This design was run with modified .lib files in place of the original ASAP7 PDK's. Gate delays, capacitances and power were changed (see the excerpt below), so these are not the results of the original ASAP7. The PDK's .lef, .gds and wire RC files are unchanged.

File: src/rtl/vga_scanout_if.sv
// vga_scanout_if: framebuffer read port plus VGA DAC/sync pins and frame marker.
//   master (scanout side): drives fb_addr, VGA_*, frame_start; samples fb_data
//   slave  (RAM/board side): drives fb_data; samples everything else
interface vga_scanout_if;
    logic [14:0] fb_addr;
    logic [2:0]  fb_data;
    logic        VGA_CLK;
    logic        VGA_HS;
    logic        VGA_VS;
    logic        VGA_BLANK;
    logic        VGA_SYNC;
    logic [9:0]  VGA_R;
    logic [9:0]  VGA_G;
    logic [9:0]  VGA_B;
    logic        frame_start;
    modport master (
        output fb_addr, VGA_CLK, VGA_HS, VGA_VS, VGA_BLANK, VGA_SYNC,
               VGA_R, VGA_G, VGA_B, frame_start,
        input  fb_data
    );
    modport slave (
        input  fb_addr, VGA_CLK, VGA_HS, VGA_VS, VGA_BLANK, VGA_SYNC,
               VGA_R, VGA_G, VGA_B, frame_start,
        output fb_data
    );
endinterface

File: src/rtl/vga_scanout.sv
// vga_scanout: VGA timing generator and 4x-scaled reader of the 160x120 3-bit framebuffer.
//   CLOCK_50  system clock; pixels advance on every other cycle (pix_en)
//   resetn    asynchronous active-low reset
//   vga       master side of vga_scanout_if: fb_addr out / fb_data in (1-cycle read latency),
//             VGA_CLK/HS/VS/BLANK/SYNC/R/G/B pins, frame_start pulse
module vga_scanout #(
    parameter int H_VIS       = 640,
    parameter int H_FP        = 16,
    parameter int H_SYNC      = 96,
    parameter int H_BP        = 48,
    parameter int V_VIS       = 480,
    parameter int V_FP        = 10,
    parameter int V_SYNC      = 2,
    parameter int V_BP        = 33,
    parameter int SCALE_SHIFT = 2,
    parameter int FB_W        = 160
) (
    input logic           CLOCK_50,
    input logic           resetn,
    vga_scanout_if.master vga
);
    localparam logic [9:0] H_LAST = 10'(H_VIS + H_FP + H_SYNC + H_BP - 1);
    localparam logic [9:0] V_LAST = 10'(V_VIS + V_FP + V_SYNC + V_BP - 1);
    localparam logic [9:0] H_VISL = 10'(H_VIS);
    localparam logic [9:0] V_VISL = 10'(V_VIS);
    localparam logic [9:0] HS_BEG = 10'(H_VIS + H_FP);
    localparam logic [9:0] HS_END = 10'(H_VIS + H_FP + H_SYNC - 1);
    localparam logic [9:0] VS_BEG = 10'(V_VIS + V_FP);
    localparam logic [9:0] VS_END = 10'(V_VIS + V_FP + V_SYNC - 1);

    logic        pix_en_q, vga_clk_q, start_q, fs_q;
    logic [9:0]  hcnt_q, hcnt_d, vcnt_q, vcnt_d;
    logic [14:0] addr_q, addr_d;
    logic        vis0_q, hs0_q, vs0_q;
    logic        blank_q, hs_q, vs_q;
    logic [2:0]  rgb_q, rgb_d;
    logic        vis, h_end, frame_end;

    // start_q marks the first pixel slot after reset: it is treated as a frame end so the
    // first frame begins with a proper 0/0 load and frame_start, and no pixel is issued.
    always_comb begin
        h_end     = hcnt_q == H_LAST;
        frame_end = start_q || (h_end && vcnt_q == V_LAST);
        hcnt_d    = (frame_end || h_end) ? 10'd0 : hcnt_q + 10'd1;
        vcnt_d    = frame_end ? 10'd0 : h_end ? vcnt_q + 10'd1 : vcnt_q;
        vis       = hcnt_q < H_VISL && vcnt_q < V_VISL;
        // Outside the visible area the address holds, so no out-of-range read is issued.
        addr_d    = vis ? 15'(int'(vcnt_q >> SCALE_SHIFT) * FB_W + int'(hcnt_q >> SCALE_SHIFT)) : addr_q;
        rgb_d     = vis0_q ? vga.fb_data : 3'd0;
    end

    always_ff @(posedge CLOCK_50 or negedge resetn) begin
        if (!resetn) begin
            pix_en_q  <= 1'b0;
            vga_clk_q <= 1'b0;
            start_q   <= 1'b1;
            fs_q      <= 1'b0;
            hcnt_q    <= '0;
            vcnt_q    <= '0;
            addr_q    <= '0;
            vis0_q    <= 1'b0;
            hs0_q     <= 1'b1;
            vs0_q     <= 1'b1;
            blank_q   <= 1'b0;
            hs_q      <= 1'b1;
            vs_q      <= 1'b1;
            rgb_q     <= '0;
        end else begin
            pix_en_q  <= !pix_en_q;
            vga_clk_q <= pix_en_q;
            fs_q      <= pix_en_q && frame_end;
            if (pix_en_q) begin
                start_q <= 1'b0;
                hcnt_q  <= hcnt_d;
                vcnt_q  <= vcnt_d;
                // Stage 0: issue the read and delay the flags of the current counter pair.
                if (!start_q) begin
                    addr_q <= addr_d;
                    vis0_q <= vis;
                    hs0_q  <= !(hcnt_q >= HS_BEG && hcnt_q <= HS_END);
                    vs0_q  <= !(vcnt_q >= VS_BEG && vcnt_q <= VS_END);
                end
                // Stage 1: read data has returned; drive all pins together.
                blank_q <= vis0_q;
                hs_q    <= hs0_q;
                vs_q    <= vs0_q;
                rgb_q   <= rgb_d;
            end
        end
    end

    assign vga.fb_addr     = addr_q;
    assign vga.VGA_CLK     = vga_clk_q;
    assign vga.VGA_HS      = hs_q;
    assign vga.VGA_VS      = vs_q;
    assign vga.VGA_BLANK   = blank_q;
    assign vga.VGA_SYNC    = 1'b0;
    assign vga.VGA_R       = {10{rgb_q[2]}};
    assign vga.VGA_G       = {10{rgb_q[1]}};
    assign vga.VGA_B       = {10{rgb_q[0]}};
    assign vga.frame_start = fs_q;
endmodule
File: src/flat_wrapper.sv
// flat-port wrapper written by rule: the top's interface ports become plain ports
module vga_scanout_flat 
#(
    parameter int H_VIS       = 640,
    parameter int H_FP        = 16,
    parameter int H_SYNC      = 96,
    parameter int H_BP        = 48,
    parameter int V_VIS       = 480,
    parameter int V_FP        = 10,
    parameter int V_SYNC      = 2,
    parameter int V_BP        = 33,
    parameter int SCALE_SHIFT = 2,
    parameter int FB_W        = 160
)
  (CLOCK_50, resetn, vga_fb_addr, vga_VGA_CLK, vga_VGA_HS, vga_VGA_VS, vga_VGA_BLANK, vga_VGA_SYNC, vga_VGA_R, vga_VGA_G, vga_VGA_B, vga_frame_start, vga_fb_data);
  vga_scanout_if vga_i ();
  input logic CLOCK_50;
  input logic resetn;
  output wire logic [$bits(vga_i.fb_addr)-1:0] vga_fb_addr;
  output wire logic [$bits(vga_i.VGA_CLK)-1:0] vga_VGA_CLK;
  output wire logic [$bits(vga_i.VGA_HS)-1:0] vga_VGA_HS;
  output wire logic [$bits(vga_i.VGA_VS)-1:0] vga_VGA_VS;
  output wire logic [$bits(vga_i.VGA_BLANK)-1:0] vga_VGA_BLANK;
  output wire logic [$bits(vga_i.VGA_SYNC)-1:0] vga_VGA_SYNC;
  output wire logic [$bits(vga_i.VGA_R)-1:0] vga_VGA_R;
  output wire logic [$bits(vga_i.VGA_G)-1:0] vga_VGA_G;
  output wire logic [$bits(vga_i.VGA_B)-1:0] vga_VGA_B;
  output wire logic [$bits(vga_i.frame_start)-1:0] vga_frame_start;
  input wire logic [$bits(vga_i.fb_data)-1:0] vga_fb_data;
  assign vga_fb_addr = vga_i.fb_addr;
  assign vga_VGA_CLK = vga_i.VGA_CLK;
  assign vga_VGA_HS = vga_i.VGA_HS;
  assign vga_VGA_VS = vga_i.VGA_VS;
  assign vga_VGA_BLANK = vga_i.VGA_BLANK;
  assign vga_VGA_SYNC = vga_i.VGA_SYNC;
  assign vga_VGA_R = vga_i.VGA_R;
  assign vga_VGA_G = vga_i.VGA_G;
  assign vga_VGA_B = vga_i.VGA_B;
  assign vga_frame_start = vga_i.frame_start;
  assign vga_i.fb_data = vga_fb_data;
  vga_scanout #(.H_VIS(H_VIS), .H_FP(H_FP), .H_SYNC(H_SYNC), .H_BP(H_BP), .V_VIS(V_VIS), .V_FP(V_FP), .V_SYNC(V_SYNC), .V_BP(V_BP), .SCALE_SHIFT(SCALE_SHIFT), .FB_W(FB_W)) u_core (.CLOCK_50(CLOCK_50), .resetn(resetn), .vga(vga_i));
endmodule
File: config.mk
export PLATFORM = asap7
export DESIGN_NAME = vga_scanout_flat
export DESIGN_NICKNAME = d
export VERILOG_FILES = /design/src/rtl/vga_scanout_if.sv /design/src/rtl/vga_scanout.sv /design/src/flat_wrapper.sv
export SDC_FILE = /design/constraint.sdc
export NUM_CORES = 1
export LEC_CHECK = 0
export BUFFER_PORTS_ARGS = -buffer_cell BUFx2_ASAP7_75t_R
export CAP_MARGIN = 25
export CORE_MARGIN = 1
export CORE_UTILIZATION = 50
export CORNER = TC
export DETAILED_ROUTE_END_ITERATION = 7
export GPL_TIMING_DRIVEN = 0
export PLACE_DENSITY = 0.83
export SETUP_SLACK_MARGIN = 30.0
export SLEW_MARGIN = 30
export SYNTH_ARGS = -nofsm -noshare
export SYNTH_HDL_FRONTEND = slang
export SYNTH_SLANG_ARGS = --single-unit
export TC_NLDM_LIB_FILES = /design/modified/asap7sc7p5t_AO_RVT_TT_nldm_211120.lib /design/modified/asap7sc7p5t_INVBUF_RVT_TT_nldm_220122.lib /design/modified/asap7sc7p5t_OA_RVT_TT_nldm_211120.lib /design/modified/asap7sc7p5t_SIMPLE_RVT_TT_nldm_211120.lib /design/modified/asap7sc7p5t_SEQ_RVT_TT_nldm_220123.lib
File: constraint.sdc
# times in ps, capacitances in fF
create_clock -name CLOCK_50 -period 490 [get_ports CLOCK_50]
set_input_delay 73.5 -clock CLOCK_50 [delete_from_list [all_inputs] [get_ports CLOCK_50]]
set_output_delay 73.5 -clock CLOCK_50 [all_outputs]
set_load 2 [all_outputs]
File: asap7_excerpts/config.mk
# Some lines of asap7/config.mk
# A value set with ?= is a default, which the design's own settings replace.
export DONT_USE_CELLS          = *x1p*_ASAP7* *xp*_ASAP7*
export DONT_USE_CELLS          += SDF* ICG*
export IO_PLACER_H             ?= M4
export IO_PLACER_V             ?= M5
export PLACE_DENSITY ?= 0.60
export MIN_ROUTING_LAYER       ?= M2
export MIN_CLK_ROUTING_LAYER   ?= M4
export MAX_ROUTING_LAYER       ?= M7
File: asap7_excerpts/tech.lef
# Some lines of asap7/lef/asap7_tech_1x_201209.lef
LAYER M2
  TYPE ROUTING ;
  DIRECTION HORIZONTAL ;
  WIDTH 0.018 ;
  PITCH 0.045 0.036 ;
END M2
LAYER M3
  TYPE ROUTING ;
  DIRECTION VERTICAL ;
  PITCH 0.036 ;
  WIDTH 0.018 ;
END M3
LAYER M4
  TYPE ROUTING ;
  DIRECTION HORIZONTAL ;
  PITCH 0.048 ;
  WIDTH 0.024 ;
END M4
LAYER M5
  TYPE ROUTING ;
  DIRECTION VERTICAL ;
  PITCH 0.048 ;
  WIDTH 0.024 ;
END M5
LAYER M6
  TYPE ROUTING ;
  DIRECTION HORIZONTAL ;
  PITCH 0.064 ;
  WIDTH 0.032 ;
END M6
LAYER M7
  TYPE ROUTING ;
  DIRECTION VERTICAL ;
  PITCH 0.064 ;
  WIDTH 0.032 ;
  TYPE ROUTING ;
  DIRECTION VERTICAL ;
END M7
# Some lines of asap7/lef/asap7sc7p5t_28_R_1x_220121a.lef
SITE asap7sc7p5t
  CLASS CORE ;
  SIZE 0.054 BY 0.270 ;
END asap7sc7p5t
File: asap7_excerpts/setRC.tcl
# Some lines of asap7/setRC.tcl
# kohm/um and fF/um, for estimates until the routed wires are extracted.
set_layer_rc -layer M2 -resistance 4.62311E-02 -capacitance 1.84542E-01
set_layer_rc -layer M3 -resistance 3.63251E-02 -capacitance 1.53955E-01
set_layer_rc -layer M4 -resistance 2.03083E-02 -capacitance 1.89434E-01
set_layer_rc -layer M5 -resistance 1.93005E-02 -capacitance 1.71593E-01
set_layer_rc -layer M6 -resistance 1.18619E-02 -capacitance 1.76146E-01
set_layer_rc -layer M7 -resistance 1.25311E-02 -capacitance 1.47030E-01
set_wire_rc -signal -resistance 3.23151E-02 -capacitance 1.73323E-01
set_wire_rc -clock -resistance 5.13971E-02 -capacitance 1.44549E-01
File: asap7_excerpts/modified/cells.lib
/* modified .lib (not the original values) */
/* An excerpt, not the whole library; the values are the modified ones that the flow read. Cells:
   for some kinds of gate, the type with the most total area after synthesis of run 1. It also
   covers part of the worst setup path after layout of run 1. Delay tables are given for some arcs
   of that path, cut to the rows and columns near its slews and loads. Where several tables fit an
   arc's edges, the slowest sets its delay; tables that set no delay on this path are left out.
   Further tables are examples, with their first few index points only. All files have the units and
   conditions of the first. Other cells, attributes and tables are omitted. */
/* /design/modified/asap7sc7p5t_AO_RVT_TT_nldm_211120.lib (modified) */
library (asap7sc7p5t_AO_RVT_TT_nldm_211120) {
  delay_model : table_lookup;
  capacitive_load_unit (1,ff);
  leakage_power_unit : "1pW";
  time_unit : "1ps";
  voltage_unit : "1V";
  nom_voltage : 0.7;
  lu_table_template (delay_template_7x7_x1) {
    variable_1 : input_net_transition;
    variable_2 : total_output_net_capacitance;
  }
  cell (AO21x1_ASAP7_75t_R) {
    area : 0.08748;
    leakage_power () {
      value : 58.2398;
    }
    pin (Y) {
      direction : output;
      function : "(A1 * A2) + (B)";
      timing () {
        related_pin : "A1";
        timing_sense : positive_unate;
        timing_type : combinational;
        cell_rise (delay_template_7x7_x1) {
          index_1 ("5, 10");
          index_2 ("0.72, 1.44, 2.88");
          values ( \
            "11.2751, 13.4881, 17.5094", \
            "12.0243, 14.2362, 18.2538" \
          );
        }
      }
    }
    pin (A1) {
      direction : input;
      capacitance : 0.600507;
    }
    pin (A2) {
      direction : input;
      capacitance : 0.615622;
    }
    pin (B) {
      direction : input;
      capacitance : 0.616396;
    }
  }
}
/* /design/modified/asap7sc7p5t_INVBUF_RVT_TT_nldm_220122.lib (modified) */
library (asap7sc7p5t_INVBUF_RVT_TT_nldm_211120) {
  lu_table_template (delay_template_7x7_x1) {
    variable_1 : input_net_transition;
    variable_2 : total_output_net_capacitance;
  }
  power_lut_template (power_template_7x7_x1) {
    variable_1 : input_transition_time;
    variable_2 : total_output_net_capacitance;
  }
  cell (BUFx2_ASAP7_75t_R) {
    area : 0.0729;
    leakage_power () {
      value : 60.0274;
    }
    pin (Y) {
      direction : output;
      function : "A";
      timing () {
        related_pin : "A";
        timing_sense : positive_unate;
        timing_type : combinational;
        cell_fall (delay_template_7x7_x1) {
          index_1 ("10, 20");
          index_2 ("5.76, 11.52, 23.04");
          values ( \
            "37.0345, 49.6168, 74.1472", \
            "41.6202, 54.3351, 78.8533" \
          );
        }
      }
      internal_power () {
        related_pin : "A";
        rise_power (power_template_7x7_x1) {
          index_1 ("5, 10, 20");
          index_2 ("1.44, 2.88");
          values ( \
            "0.15989, 0.167536", \
            "0.156536, 0.163547", \
            "0.149556, 0.154032" \
          );
        }
      }
    }
    pin (A) {
      direction : input;
      capacitance : 0.512908;
    }
  }
  cell (INVx1_ASAP7_75t_R) {
    area : 0.04374;
    leakage_power () {
      value : 19.9519;
    }
    pin (Y) {
      direction : output;
      function : "!A";
      timing () {
        related_pin : "A";
        timing_sense : negative_unate;
        timing_type : combinational;
        cell_rise (delay_template_7x7_x1) {
          index_1 ("40, 80");
          index_2 ("5.76, 11.52");
          values ( \
            "39.1627, 61.2627", \
            "53.2332, 76.3941" \
          );
        }
      }
    }
    pin (A) {
      direction : input;
      capacitance : 0.588932;
    }
  }
}
/* /design/modified/asap7sc7p5t_OA_RVT_TT_nldm_211120.lib (modified) */
library (asap7sc7p5t_OA_RVT_TT_nldm_211120) {
  lu_table_template (delay_template_7x7_x1) {
    variable_1 : input_net_transition;
    variable_2 : total_output_net_capacitance;
  }
  cell (OA211x2_ASAP7_75t_R) {
    area : 0.11664;
    pin (Y) {
      direction : output;
      function : "(A1 * B * C) + (A2 * B * C)";
      timing () {
        related_pin : "B";
        timing_sense : positive_unate;
        timing_type : combinational;
        when : "(A1 * !A2 * C)";
        cell_rise (delay_template_7x7_x1) {
          index_1 ("5, 10");
          index_2 ("1.44, 2.88, 5.76");
          values ( \
            "29.0323, 33.5103, 40.9824", \
            "30.4124, 34.8857, 42.3619" \
          );
        }
      }
    }
    pin (A1) {
      direction : input;
      capacitance : 0.434402;
    }
    pin (A2) {
      direction : input;
      capacitance : 0.460048;
    }
    pin (B) {
      direction : input;
      capacitance : 0.350493;
    }
    pin (C) {
      direction : input;
      capacitance : 0.359964;
    }
  }
  cell (OA21x2_ASAP7_75t_R) {
    area : 0.10206;
    leakage_power () {
      value : 149.37;
    }
    pin (Y) {
      direction : output;
      function : "(A1 * B) + (A2 * B)";
    }
    pin (A1) {
      direction : input;
      capacitance : 0.493669;
    }
    pin (A2) {
      direction : input;
      capacitance : 0.520553;
    }
    pin (B) {
      direction : input;
      capacitance : 0.509662;
    }
  }
}
/* /design/modified/asap7sc7p5t_SIMPLE_RVT_TT_nldm_211120.lib (modified) */
library (asap7sc7p5t_SIMPLE_RVT_TT_nldm_211120) {
  lu_table_template (delay_template_7x7_x1) {
    variable_1 : input_net_transition;
    variable_2 : total_output_net_capacitance;
  }
  power_lut_template (power_template_7x7_x1) {
    variable_1 : input_transition_time;
    variable_2 : total_output_net_capacitance;
  }
  cell (AND2x2_ASAP7_75t_R) {
    area : 0.08748;
    pin (Y) {
      direction : output;
      function : "(A * B)";
      timing () {
        related_pin : "A";
        timing_sense : positive_unate;
        timing_type : combinational;
        cell_fall (delay_template_7x7_x1) {
          index_1 ("20, 40");
          index_2 ("1.44, 2.88, 5.76");
          values ( \
            "22.1151, 24.8224, 29.4134", \
            "27.8924, 30.6777, 35.3138" \
          );
        }
      }
    }
    pin (A) {
      direction : input;
      capacitance : 0.604158;
    }
    pin (B) {
      direction : input;
      capacitance : 0.657902;
    }
  }
  cell (AND3x1_ASAP7_75t_R) {
    area : 0.08748;
    leakage_power () {
      value : 61.4636;
    }
    pin (Y) {
      direction : output;
      function : "(A * B * C)";
    }
    pin (A) {
      direction : input;
      capacitance : 0.737194;
    }
    pin (B) {
      direction : input;
      capacitance : 0.691269;
    }
    pin (C) {
      direction : input;
      capacitance : 0.690362;
    }
  }
  cell (FAx1_ASAP7_75t_R) {
    area : 0.20412;
    leakage_power () {
      value : 146.41;
    }
    pin (CON) {
      direction : output;
      function : "(!A * !B) + (!A * !CI) + (!B * !CI)";
      timing () {
        related_pin : "A";
        timing_sense : negative_unate;
        timing_type : combinational;
        when : "(!B * CI)";
        cell_fall (delay_template_7x7_x1) {
          index_1 ("40, 80");
          index_2 ("1.44, 2.88");
          values ( \
            "21.1748, 27.8723", \
            "26.5343, 34.2706" \
          );
        }
      }
    }
    pin (SN) {
      direction : output;
      function : "(A * B * !CI) + (A * !B * CI) + (!A * B * CI) + (!A * !B * !CI)";
    }
    pin (A) {
      direction : input;
      capacitance : 1.60772;
    }
    pin (B) {
      direction : input;
      capacitance : 1.7571;
    }
    pin (CI) {
      direction : input;
      capacitance : 1.31512;
    }
  }
  cell (NAND2x1_ASAP7_75t_R) {
    area : 0.08748;
    leakage_power () {
      value : 58.3907;
    }
    pin (Y) {
      direction : output;
      function : "(!A) + (!B)";
      timing () {
        related_pin : "A";
        timing_sense : negative_unate;
        timing_type : combinational;
        cell_rise (delay_template_7x7_x1) {
          index_1 ("5, 10, 20");
          index_2 ("0.72, 1.44, 2.88");
          values ( \
            "8.50922, 10.9399, 15.6807", \
            "9.91585, 12.4263, 17.1513", \
            "12.9156, 15.3787, 20.1622" \
          );
        }
      }
      internal_power () {
        related_pin : "B";
        rise_power (power_template_7x7_x1) {
          index_1 ("5, 10");
          index_2 ("0.72, 1.44");
          values ( \
            "0.234613, 0.243946", \
            "0.225383, 0.232695" \
          );
        }
      }
    }
    pin (A) {
      direction : input;
      capacitance : 1.12881;
    }
    pin (B) {
      direction : input;
      capacitance : 1.12898;
    }
  }
  cell (NOR2x1_ASAP7_75t_R) {
    area : 0.08748;
    leakage_power () {
      value : 34.4664;
    }
    pin (Y) {
      direction : output;
      function : "(!A * !B)";
      timing () {
        related_pin : "A";
        timing_sense : negative_unate;
        timing_type : combinational;
        cell_rise (delay_template_7x7_x1) {
          index_1 ("5, 10");
          index_2 ("0.72, 1.44, 2.88");
          values ( \
            "9.21118, 11.9957, 17.4812", \
            "10.7035, 13.51, 19.024" \
          );
        }
      }
    }
    pin (A) {
      direction : input;
      capacitance : 0.961306;
    }
    pin (B) {
      direction : input;
      capacitance : 0.976493;
    }
  }
  cell (OR3x1_ASAP7_75t_R) {
    area : 0.08748;
    leakage_power () {
      value : 67.1748;
    }
    pin (Y) {
      direction : output;
      function : "(A) + (B) + (C)";
      timing () {
        related_pin : "C";
        timing_sense : positive_unate;
        timing_type : combinational;
        cell_rise (delay_template_7x7_x1) {
          index_1 ("20, 40, 80");
          index_2 ("0.72, 1.44, 2.88");
          values ( \
            "19.5363, 22.6993, 28.6901", \
            "24.1179, 27.3227, 33.3577", \
            "30.2736, 33.5203, 39.4453" \
          );
        }
      }
    }
    pin (A) {
      direction : input;
      capacitance : 0.703896;
    }
    pin (B) {
      direction : input;
      capacitance : 0.658144;
    }
    pin (C) {
      direction : input;
      capacitance : 0.658484;
    }
  }
  cell (TIEHIx1_ASAP7_75t_R) {
    area : 0.04374;
    leakage_power () {
      value : 0.333197;
    }
    pin (H) {
      direction : output;
      function : "1";
    }
  }
  cell (XNOR2x2_ASAP7_75t_R) {
    area : 0.16038;
    leakage_power () {
      value : 118.269;
    }
    pin (Y) {
      direction : output;
      function : "(A * B) + (!A * !B)";
      timing () {
        related_pin : "A";
        timing_sense : negative_unate;
        timing_type : combinational;
        when : "!B";
        cell_rise (delay_template_7x7_x1) {
          index_1 ("5, 10");
          index_2 ("1.44, 2.88");
          values ( \
            "21.7003, 24.1888", \
            "22.707, 25.1889" \
          );
        }
      }
    }
    pin (A) {
      direction : input;
      capacitance : 1.15746;
    }
    pin (B) {
      direction : input;
      capacitance : 1.11901;
    }
  }
}
/* /design/modified/asap7sc7p5t_SEQ_RVT_TT_nldm_220123.lib (modified) */
library (asap7sc7p5t_SEQ_RVT_TT_nldm_220123) {
  lu_table_template (delay_template_7x7) {
    variable_1 : input_net_transition;
    variable_2 : total_output_net_capacitance;
  }
  power_lut_template (passive_power_template_7x1) {
    variable_1 : input_transition_time;
  }
  cell (DFFASRHQNx1_ASAP7_75t_R) {
    area : 0.37908;
    leakage_power () {
      value : 152.934;
    }
    pin (QN) {
      direction : output;
      function : "IQN";
      timing () {
        related_pin : "CLK";
        timing_sense : non_unate;
        timing_type : rising_edge;
        cell_fall (delay_template_7x7) {
          index_1 ("40, 80");
          index_2 ("0.72, 1.44");
          values ( \
            "49.1737, 53.7279", \
            "55.5688, 60.1381" \
          );
        }
      }
    }
    pin (CLK) {
      direction : input;
      capacitance : 0.472157;
      internal_power () {
        when : "(!D * !RESETN * !SETN * !QN)";
        rise_power (passive_power_template_7x1) {
          index_1 ("5, 10");
          values ( \
            "0.440573, 0.435778" \
          );
        }
      }
    }
    pin (D) {
      direction : input;
      capacitance : 0.572913;
    }
    pin (RESETN) {
      direction : input;
      capacitance : 0.754586;
    }
    pin (SETN) {
      direction : input;
      capacitance : 1.10104;
    }
    ff (IQN,IQNN) {
      clear : "!SETN";
      clocked_on : "CLK";
      next_state : "!D";
      preset : "!RESETN";
    }
  }
}
# results with the modified .lib
# ---- Yosys cells after proc, flatten, opt, wreduce, memory -nomap -nowiden
# Cells that the tools add are included.
dict set report totals {
  input_bits 5
  out_inout_bits 51
  ff_bits 48
  wordCells 45
}
dict set report op_classes {
  reduce_logical 14
  n_addsub 3
  n_bitwise 1
  magnitude_cmp 6
  eq_ne 2
  mul 1
  mux 4
}
# cell count
set ops {}
lappend ops {{two-way mux 10 bit} 3}
lappend ops {{adder 10 x 1 -> 10 bit, second input constant} 2}
lappend ops {{equality test 10 bit, second input constant} 2}
lappend ops {{adder 15 x 9 -> 15 bit} 1}
lappend ops {{greater-or-equal comparator 10 bit, second input constant} 1}
lappend ops {{greater-or-equal comparator 10 x 9 -> 1 bit, second input constant} 1}
lappend ops {{less-or-equal comparator 10 bit, second input constant} 1}
lappend ops {{less-or-equal comparator 10 x 9 -> 1 bit, second input constant} 1}
lappend ops {{less-than comparator 10 bit, second input constant} 1}
lappend ops {{less-than comparator 10 x 9 -> 1 bit, second input constant} 1}
lappend ops {{multiplier 8 x 3 -> 10 bit, second input constant} 1}
lappend ops {{logical AND 1 bit} 5}
lappend ops {{AND reduction 2 bit} 2}
lappend ops {{zero test 1 bit} 3}
lappend ops {{two-way mux 3 bit} 1}
lappend ops {{AND reduction 3 bit} 1}
lappend ops {{logical OR 1 bit} 2}
lappend ops {{nonzero test 2 bit} 1}
lappend ops {{NOT 1 bit} 1}

# ---- Longest topological paths before layout
# Gate-level depths: netlist of run 1.
dict set report logic_depth {
  word_depth 5
  ltp_mapped 11
  mapped_depth_nobuf 9
}

# ---- Least setup slack after synthesis of run 1
# No wires, ideal clock.
dict set report synth_path {
  path_type {register -> register}
  start {register u_core.hcnt_q[3]}
  end {register u_core.vcnt_q[8]}
  slack_ps 130.8
  period_less_slack_ps 359.2
  stages_incl_launch_ff 9
  t_arrival_ps 344.7
  setup_ps 14.5
  path_buffers 1
  cell_sequence {DFFASRHQNx1 -> OR4x1 -> OR5x1 -> AO21x2 -> OR5x2 -> OR3x1 -> OAI21x1 -> OA211x2 -> BUFx6f}
}
dict set report synth_between {
  elab_chain_cells 5
  word_cells_on_any_way 6
  cone_classes {eq/ne (1); mux (1); reduce/logical (4)}
}
# element line
set synth_lines {}
lappend synth_lines {{from (decl)} vga_scanout.sv:32} ;# logic [9:0] hcnt_q, hcnt_d, vcnt_q, vcnt_d;
lappend synth_lines {{from (signal assigned)} vga_scanout.sv:74} ;# hcnt_q <= hcnt_d;
lappend synth_lines {{equality test 10 bit *} vga_scanout.sv:42} ;# h_end = hcnt_q == H_LAST;
lappend synth_lines {{logical AND 1 bit} vga_scanout.sv:43} ;# frame_end = start_q || (h_end && vcnt_q == V_LAST);
lappend synth_lines {{logical OR 1 bit} vga_scanout.sv:43}
lappend synth_lines {{nonzero test 2 bit (no line)} --}
lappend synth_lines {{AND reduction 2 bit (no line)} --}
lappend synth_lines {{to (signal assigned)} vga_scanout.sv:75} ;# vcnt_q <= vcnt_d;
lappend synth_lines {{to (decl)} vga_scanout.sv:32}
# Mark *: on every way between the ends. The rest lies on a longest branch, timed or not.
# A chain may end at the register's enable or synchronous reset.

# ---- Final worst setup path of run 1
dict set report layout_path {
  start {register u_core.vcnt_q[3]}
  end {register u_core.addr_q[14] (netlist: u_core.vga.fb_addr[14])}
}
dict set report layout_between {
  elab_chain_cells 3
  word_cells_on_any_way 5
  cone_classes {add/sub (1); mul (1); order compare (1); reduce/logical (2)}
}
# element line
set layout_lines {}
lappend layout_lines {{branches (longest 3 deep; another with adder 15 x 9 -> 15 bit)} --}
lappend layout_lines {{to (signal assigned)} vga_scanout.sv:78} ;# addr_q <= addr_d;
lappend layout_lines {{to (decl)} vga_scanout.sv:33} ;# logic [14:0] addr_q, addr_d;
# Several ways; the timed one is not identified.

# ---- The excerpt's cells in the synthesized netlist of run 1
# cell count total_area_um2
set synth_cells_by_type {}
lappend synth_cells_by_type {DFFASRHQNx1 48 18.196}
lappend synth_cells_by_type {BUFx2 50 3.645}
lappend synth_cells_by_type {NAND2x1 28 2.449}
lappend synth_cells_by_type {XNOR2x2 12 1.925}
lappend synth_cells_by_type {INVx1 42 1.837}
lappend synth_cells_by_type {OA21x2 18 1.837}
lappend synth_cells_by_type {OR3x1 20 1.750}
lappend synth_cells_by_type {AND3x1 18 1.575}
lappend synth_cells_by_type {AND2x2 14 1.225}
lappend synth_cells_by_type {AO21x1 13 1.137}
lappend synth_cells_by_type {NOR2x1 10 0.875}
lappend synth_cells_by_type {FAx1 3 0.612}
lappend synth_cells_by_type {OA211x2 5 0.583}
lappend synth_cells_by_type {TIEHIx1 1 0.044}
lappend synth_cells_by_type {{other types (18)} 55 6.532}
lappend synth_cells_by_type {{all cells} 337 44.221}

# ---- Cell delays on the worst setup path of the routed design of run 1
# Extracted parasitics: loads include the wires, and delays are computed at the effective capacitance, not at the whole load.
dict set report layout_path_start {
  path_type {register -> register}
  launch_clock_arrival_ps 76.9
}
# cell pins edge_in_out input_wire_delay_ps input_slew_ps load_fF arc_delay_ps out_arrival_ps
set layout_arcs {}
lappend layout_arcs {DFFASRHQNx1 CLK->QN rise->fall 0.0 60.8 0.53 51.3 128.1}
lappend layout_arcs {BUFx2 A->Y fall->fall 0.0 14.9 8.84 45.5 173.7}
lappend layout_arcs {INVx1 A->Y fall->rise 1.1 46.9 5.95 42.0 216.8}
lappend layout_arcs {FAx1 A->CON rise->fall 0.7 60.0 1.60 24.6 242.1}
lappend layout_arcs {OA21x2 B->Y fall->fall 0.1 29.9 0.87 26.0 268.2}
lappend layout_arcs {OR3x1 B->Y fall->fall 0.1 10.8 2.52 37.4 305.7}
lappend layout_arcs {AND2x2 A->Y fall->fall 0.1 25.1 1.26 23.2 329.0}
lappend layout_arcs {XNOR2x2 A->Y fall->rise 0.1 8.3 1.92 23.1 352.2}
lappend layout_arcs {AND4x1 A->Y rise->rise 0.1 11.0 2.04 30.3 382.6}
lappend layout_arcs {OR3x1 C->Y rise->rise 0.2 23.0 0.45 19.0 401.9}
lappend layout_arcs {OA211x2 B->Y rise->rise 0.0 8.6 0.59 27.4 429.3}
lappend layout_arcs {BUFx2 A->Y rise->rise 0.0 12.4 0.63 23.2 452.6}
dict set report layout_capture {
  t_arrival_ps 452.6
  required_time_ps 552.4
  slack_ps 99.7
}

# results with the modified .lib
==> metrics list, run 1 <==
* Status: completed
* Top FF cell, synth: DFFASRHQNx1_ASAP7_75t_R
- At the worst endpoint, the required time is ~550 ps.
- Critical path's slowest cell: DFFASRHQNx1_ASAP7_75t_R
- The longest clock path from root to sink contains 2 buffers.
* Hold-fix buffers at CTS: 0
- Crit path capture type: register
- Number of distinct standard cells referenced by the synthesized netlist: 32
- The first detailed-routing pass ran for 2 iterations.
- Routed wire length on M4: approximately 74 µm
- Final count of pins violating max slew: 0
- In this run, the number of DRC markers left after iteration 0 of detailed routing was between 80 and 90.
- Setup violations remaining at the end of the flow were counted as 0.
- Traced cell by cell, the critical path runs through BUFx2 -> INVx1 -> FAx1 -> OA21x2 -> OR3x1 -> AND2x2 -> XNOR2x2 -> AND4x1 -> OR3x1 -> OA211x2 -> BUFx2.
- Leading cell type in the layout, fill and taps excluded: BUFx2_ASAP7_75t_R
- Count of antenna diodes in the layout: 0
- After clock tree synthesis, the clock-pin slew on the worst setup and hold paths is ~66 ps.
- Setup CP Type: register to register
- Maximum clock frequency: 2562 MHz
- In the layout the commonest cells are BUFx2_ASAP7_75t_R, DFFASRHQNx1_ASAP7_75t_R, TIEHIx1_ASAP7_75t_R, INVx1_ASAP7_75t_R, NAND2x1_ASAP7_75t_R.
- CTS H-tree lvls: 2
- Max-Slew Margin vs Limit: roughly 33%
- GR Overflow Total: 0
* Final wirelength: approximately 760 µm
* Setup total negative slack: 0 ps
* Count of buffer and inverter cells on the critical path: 3
- Kind of start point of the critical path: register
- Cell area power density: roughly 3600 mW/mm²
- Sequential fraction of the synthesis area: 41.15%
- Class of the most critical hold timing path: primary input to register
- The tree is rooted in a BUFx2_ASAP7_75t_R.
- Along the worst hold path, the cell count comes to 2.
- R2R Path End: u_core.vga.fb_addr[14]
- Static leakage power: about 26 nW
- Number of global-route vias before repair: a little under 3,000
- In the synthesized netlist, the number of instances is 337.
- After detailed routing, the wire length on M2 is just under 300 µm.
* First-pass GRT wire length: 1.328 mm
* Fraction of synthesized cell area taken by the top area cell type: around two fifths
- The startpoint identified for the worst register-to-register timing path is u_core.vcnt_q[3].
* Yosys warnings: 1
- Register-to-Register Setup Slack: 100 ps
- Once the clock tree was built, the resizer swapped 0 gates to a different size.
- In this run the post-CTS setup repair buffer count came out at 0.
- Worst Min Path Start: vga_fb_data[1]
- The tool flagged a number of max-cap violations equal to 0.
- Hold Worst Slack: ~4 ps
- Cell type group with the largest total delay on the critical path: buffers and inverters
* HPWL after detailed placement: a little under 600 µm
- Count of pins on the block boundary: 56
- Once the floorplan was initialized, standard cells occupied 51.56% of the core.
* Final weighted congestion of routability-driven global placement: around 0.56
* Sinks on the clock net: 48
- Inserted Clock Buffers: 5
- Clock skew on the completed layout was measured at ~11 ps.
- RSZ-0062 raised after global routing: no
* Die footprint: between 100 and 150 µm²
- Chip Width: around 11 µm
- Share of post-route cells with drive strength above 1: between 40% and 50%
- Port bufs: 54
* Mean routed wirelength per cell: 1.473 µm
- Using the TritonRoute via totals, the vias-per-cell ratio works out to a little over 6.
- Summed over all instances, the cell type with the most area after synthesis is DFFASRHQNx1_ASAP7_75t_R.
* Arrival time of the worst setup path: about 450 ps
- Count of vias placed by the detailed router: 3,117
- Maximum fanout along the worst path: 10
- In the post-synthesis netlist, the biggest area contributors are DFFASRHQNx1_ASAP7_75t_R, BUFx2_ASAP7_75t_R, NAND2x1_ASAP7_75t_R, XNOR2x2_ASAP7_75t_R, INVx1_ASAP7_75t_R.
* Largest net degree at the start of global routing: between 40 and 50
* Sink of the worst hold path: u_core.rgb_q[1]
- Power comes to around 0.19 mW.
* Post-layout nets: about 450
* Clock latency on the worst-skew pair: 80 ps
- TritonCTS built the clock tree.
- All-Layer GR Usage: 7.453%
- Sum of M3 wire segment lengths after detailed routing: about 380 µm
- Dividing the final minimum period by the clock period gives 79.64%.
- Standard cell core area: around 86 µm²
- The floorplan has 34 rows.
* Worst stage delay on the critical path: between 50 and 60 ps
* Y dimension of the die: ~11 µm
- Cell area after synthesis: approximately 44 µm²
* Crit path time final: approximately 400 ps
- Logic depth of the worst register-to-register path: 11
- Once detail routing completed, the nets flagged for antenna violations numbered 0.
* Syn avg cell area: ~0.13 µm²
- In the synthesized netlist the async set-or-reset flop fraction comes to 100.0%.
* Final hold violations: 0
- For the pin with the worst max-slew slack, the measured transition is ~210 ps.
* Growth of design area from synthesis to finish: 19.52%
- DRC errors left: 0
* Maximum vdd drop: between 0.001 and 0.0015 V
* Number of synthesized register bits: 48
-- stage by stage --
stage	std cells	area, µm²	setup WS, ps	util [%]
floorplan	384	46.28	130.8	-
global placement	506	52.20	117.2	60.86
detailed placement	506	52.21	114.0	60.88
CTS	514	52.85	103.1	61.63
global route	514	52.85	89.83	61.63
finish	514	52.85	99.75	61.63
-- sequential cells by signal, summed over array words and instances, names as in the netlist --
name,count
u_core.vga.VGA_CLK,1
u_core.vga.VGA_VS,1
u_core.vga.fb_addr,15
u_core.rgb_q,3
u_core.vga.VGA_HS,1
u_core.vs0_q,1
u_core.pix_en_q,1
u_core.hs0_q,1
u_core.start_q,1
u_core.vis0_q,1
u_core.vga.frame_start,1
u_core.vga.VGA_BLANK,1
u_core.vcnt_q,10
u_core.hcnt_q,10
-- kinds of logic (layout without fill, tap and decap cells) --
family                     Yosys count  count (layout)  share of synthesized area [%]
other                                2              49                         0.1978
xor gates and xnor gates            17              17                          6.166
adders and majority gates            7               7                          2.572
AOI/OAI and AO/OA                   58              58                          14.34
buffers and inverters               94             156                          12.92
DFF                                 48              48                          41.15
and+or+nand+nor                    111             111                          22.65
-- synth_stat cells (all sizes together), types with 5 or more instances --
library cell	n
NOR2	10
AO21	14
OR2	9
OAI21	10
DFFASRHQN	48
AND2	14
OA21	18
AND3	18
BUF	52
XOR2	5
INV	42
OR3	20
XNOR2	12
OA211	5
NAND2	28
-- how the worst max path moves through the flow --
stage                     startpoint                endpoint  slack, ps  cells after the start
finish              u_core.vcnt_q[3]  u_core.vga.fb_addr[14]        100                     11
CTS                 u_core.vcnt_q[3]  u_core.vga.fb_addr[14]        103                     11
detailed placement  u_core.vcnt_q[3]  u_core.vga.fb_addr[14]        114                     11
global placement    u_core.hcnt_q[3]        u_core.vcnt_q[8]        117                      8
global route        u_core.vcnt_q[4]  u_core.vga.fb_addr[14]         90                     11
floorplan           u_core.hcnt_q[3]        u_core.vcnt_q[8]        131                      8
-- power breakdown --
| part | switching, mW | leakage, nW | internal (mW) |
|---|---|---|---|
| Sequential | 0.0000927 | 4.05 | 0.120 |
| Clock | 0.0406 | 0.280 | 0.0135 |
| Combinational | 0.0104 | 21.9 | 0.00610 |
-- final cells by class --
| cell class | count | area, µm² |
|---|---|---|
| buffer | 52 | 3.878 |
| clock buffer | 5 | 0.3645 |
| clock inverter | 3 | 0.2770 |
| fill | 425 | 32.91 |
| inverter | 42 | 1.837 |
| multi-input combinational | 193 | 20.22 |
| sequential | 48 | 18.20 |
| tap | 68 | 1.983 |
| tie | 49 | 2.143 |
| timing repair buffer | 54 | 3.951 |
-- metal layers --
layer / global-route usage [%] / part of all wire (%) / vias up
M1: - / - / 1217
M5: 1.710 / 2.4 / 0
M3: 14.78 / 50 / 170
M4: 1.623 / 9.8 / 16
M7: 0 / 0 / -
M2: 18.28 / 38 / 1714
M6: 0 / 0 / 0
No activity file was read; power rests on OpenSTA's default activity.
==> run 2, diff against run 1 <==
Clock period 490 ps to 380 ps, I/O delays scaled along.
# results with the modified .lib
==> run 2 against run 1 <==
  * Highest routed layer unchanged
  * Maximum frequency up 13%
  * Clock power up 70%
  * Critical path depth is 3 lower
  * Critical endpoint is now u_core.vcnt_q[8]
  * Cell area is 5.5% higher
  * Setup slack worse by 66 ps
  * Clock skew is 1.7 ps lower
==> metrics list, run 2 (synthesis results as in run 1) <==
- Y dimension of the die: approximately 11 µm
- IR analysis of the VDD net gives a maximum drop of between 0.0015 and 0.002 V.
* Post-layout nets: about 480
- Counting instances, the worst hold path has a depth of 3.
- Dividing total power by cell area gives a power density of ~4800 mW/mm².
- Leaving out fill and tap cells, the most frequent cell in the layout is BUFx2_ASAP7_75t_R.
- Violation count after the first detailed-routing iteration: 84
* Final weighted congestion of routability-driven global placement: roughly 0.56
* M3 track utilization from global routing: 16.09%
* Post-route antenna net violation count: 0
* Fill count: about 400
- Number of flip-flops under the largest register name: 15
* Final hold violations: 0
- Chip Width: 11.40 µm
- In this run the deepest clock path goes through 2 buffers.
* First-pass GRT wire length: 1.382 mm
- Pin placement for this block handled 56 I/O pins.
- After detailed routing, the number of vias per cell comes to a little over 6.
* Count of buffer and inverter cells on the critical path: 1
- Critical path origin: u_core.hcnt_q[0]
- Class of the most critical hold timing path: primary input to register
- GR Overflow Total: 0
- Global-route track usage on M2: 18.06%
- In the finished design, the share of the clock period the worst path needs comes to about nine tenths.
* Gr busiest metal: M2
* Crit path capture type: register
- First-pass DRT Iterations: 4
- Data on the critical path arrives at its endpoint at between 400 and 500 ps.
- Crit path time final: 345.8 ps
- Clock skew on the completed layout was measured at 9.151 ps.
- Critical path's slowest cell: DFFASRHQNx1_ASAP7_75t_R
- The number of cells on the worst reg-to-reg path is 8.
* HPWL after detailed placement: around 600 µm
- Standard cell core area: roughly 86 µm²
- Maximum fanout along the worst path: 5
* Clock latency on the worst-skew pair: approximately 79 ps
- By startpoint and endpoint, the worst setup path is classified as register to register.
* Placement-stage worst setup slack: approximately 6.3 ps
* Die footprint: roughly 130 µm²
- At the worst endpoint, the required time is roughly 440 ps.
- Most frequent cells in the layout: BUFx2_ASAP7_75t_R, DFFASRHQNx1_ASAP7_75t_R, TIEHIx1_ASAP7_75t_R, INVx1_ASAP7_75t_R, NAND2x1_ASAP7_75t_R
* DRC errors left: 0
* Path length in cells of the critical path: 8
- Std-Cell Rows: 34
- Hold Worst Slack: approximately 13 ps
- All-Layer GR Usage: 7.778%
- The worst pin sits at a relative slew slack of between 30% and 40%.
- Kind of start point of the critical path: register
- The worst hold path begins at vga_fb_data[0].
- After detailed routing, the average wire length per cell comes to around 1.5 µm.
- Setup total negative slack: 0 ps
* Library cell used as clock root buffer: BUFx2_ASAP7_75t_R
* Count of vias placed by the detailed router: 3,258
- From synthesis to final layout, the design area changed by 26.11%.
- The initial utilization of the core area, before any placement, comes to 51.56%.
* Largest net degree at the start of global routing: between 40 and 50
- 0 antenna diodes ended up in the layout.
* Actual slew at the worst max-slew pin: 196.7 ps
- Setup repair after global routing could not meet its margin everywhere.
* Number of global-route vias before repair: ~3,100
- CTS H-tree lvls: 2
* Final wirelength: around 800 µm
* Port bufs: 54
- CTS saw 48 sinks.
* Worst path cell trace: OR4x1 -> OR5x1 -> AO21x2 -> OR5x2 -> OR3x1 -> OAI21x1 -> OA211x2 -> BUFx6f
- TritonCTS created 5 clock buffers.
* Static leakage power: slightly below 30 nW
- Count of final setup violators: 0
- Register-to-Register Setup Slack: about 34 ps
* Cell type group with the largest total delay on the critical path: simple AND/OR/NAND/NOR gates
* Reg2reg start: u_core.hcnt_q[0]
- Sink of the worst hold path: u_core.rgb_q[0]
- Status: completed
* Setup ws final: between 30 and 40 ps
* Clock Pin Slew Worst Setup and Hold Paths: between 60 and 70 ps
* R2R Path End: u_core.vcnt_q[8]
- For this run, the top clock speed supported by timing is a little under 3000 MHz.
* Max cap viols: 0
- The largest single stage delay on the critical path is ~62 ps.
- Clock tree from TritonCTS: done
* Final count of pins violating max slew: 0
- M4 Use GR: under 10%
* Share of post-route cells with drive strength above 1: 45.01%
==> run 2: cell types whose count changed in the layout (fill, tap and decap cells not counted), sizes merged <==
cell  delta
BUF     +26
INV      -1
==> run 2: final cells by class <==
| type | instances | area [µm²] | share of cell area (%) |
|---|---|---|---|
| tie | 49 | 2.143 | 3.843 |
| buffer | 52 | 4.257 | 7.634 |
| sequential | 48 | 18.20 | 32.63 |
| tap | 68 | 1.983 | 3.556 |
| inverter | 42 | 1.881 | 3.373 |
| multi-input combinational | 193 | 20.22 | 36.26 |
| timing repair buffer | 79 | 6.094 | 10.93 |
| clock inverter | 2 | 0.1895 | 0.3399 |
| clock buffer | 6 | 0.8019 | 1.438 |
==> run 2: through the flow <==
step           cells  total power, mW  util, %  area, µm²
2_1_floorplan    384           0.1729        -      46.31
3_3_place_gp     506           0.1817    60.90      52.23
3_5_place_dp     506           0.1820    60.91      52.24
4_1_cts          531           0.2694    64.18      55.04
5_1_grt          539           0.2748    65.03      55.77
6_report         539           0.2687    65.03      55.77
==> run 2: how the worst max path moves through the flow <==
stage | slack (ps) | end
floorplan | 22 | u_core.vcnt_q[8]
global placement | 8 | u_core.vcnt_q[8]
detailed placement | 6 | u_core.vcnt_q[8]
CTS | 32 | u_core.vga.fb_addr[14]
global route | 24 | u_core.vga.fb_addr[14]
finish | 34 | u_core.vcnt_q[8]
==> run 2: layer usage <==
metal / wire [µm] / part of all wire (%)
M4: 81 / 9.9
M6: 0 / 0
M2: 297 / 36
M7: 0 / 0
M3: 417 / 51
M5: 20 / 2.5
==> run 2: repair_timing <==
item,in CTS,in global routing
resized for setup,17,1
hold endpoints to repair,3,0
endpoints found under the setup margin,4,3
pin swaps,4,3
hold buffers,3,0
setup buffers,14,8
cloned,0,0
==> run 2: power by group <==
group	switching (mW)	leakage (nW)	internal [mW]	total [mW]
combinational	0.0136	24.7	0.00822	0.0218
clock	0.0525	0.555	0.0397	0.0921
sequential	0.000121	4.05	0.155	0.155
total	0.0662	29.3	0.202	0.269
==> run 2: worst min-delay path, cell delays in order <==
cell	delay, ps
BUFx2_ASAP7_75t_R	20
BUFx2_ASAP7_75t_R	23
AO22x1_ASAP7_75t_R	14
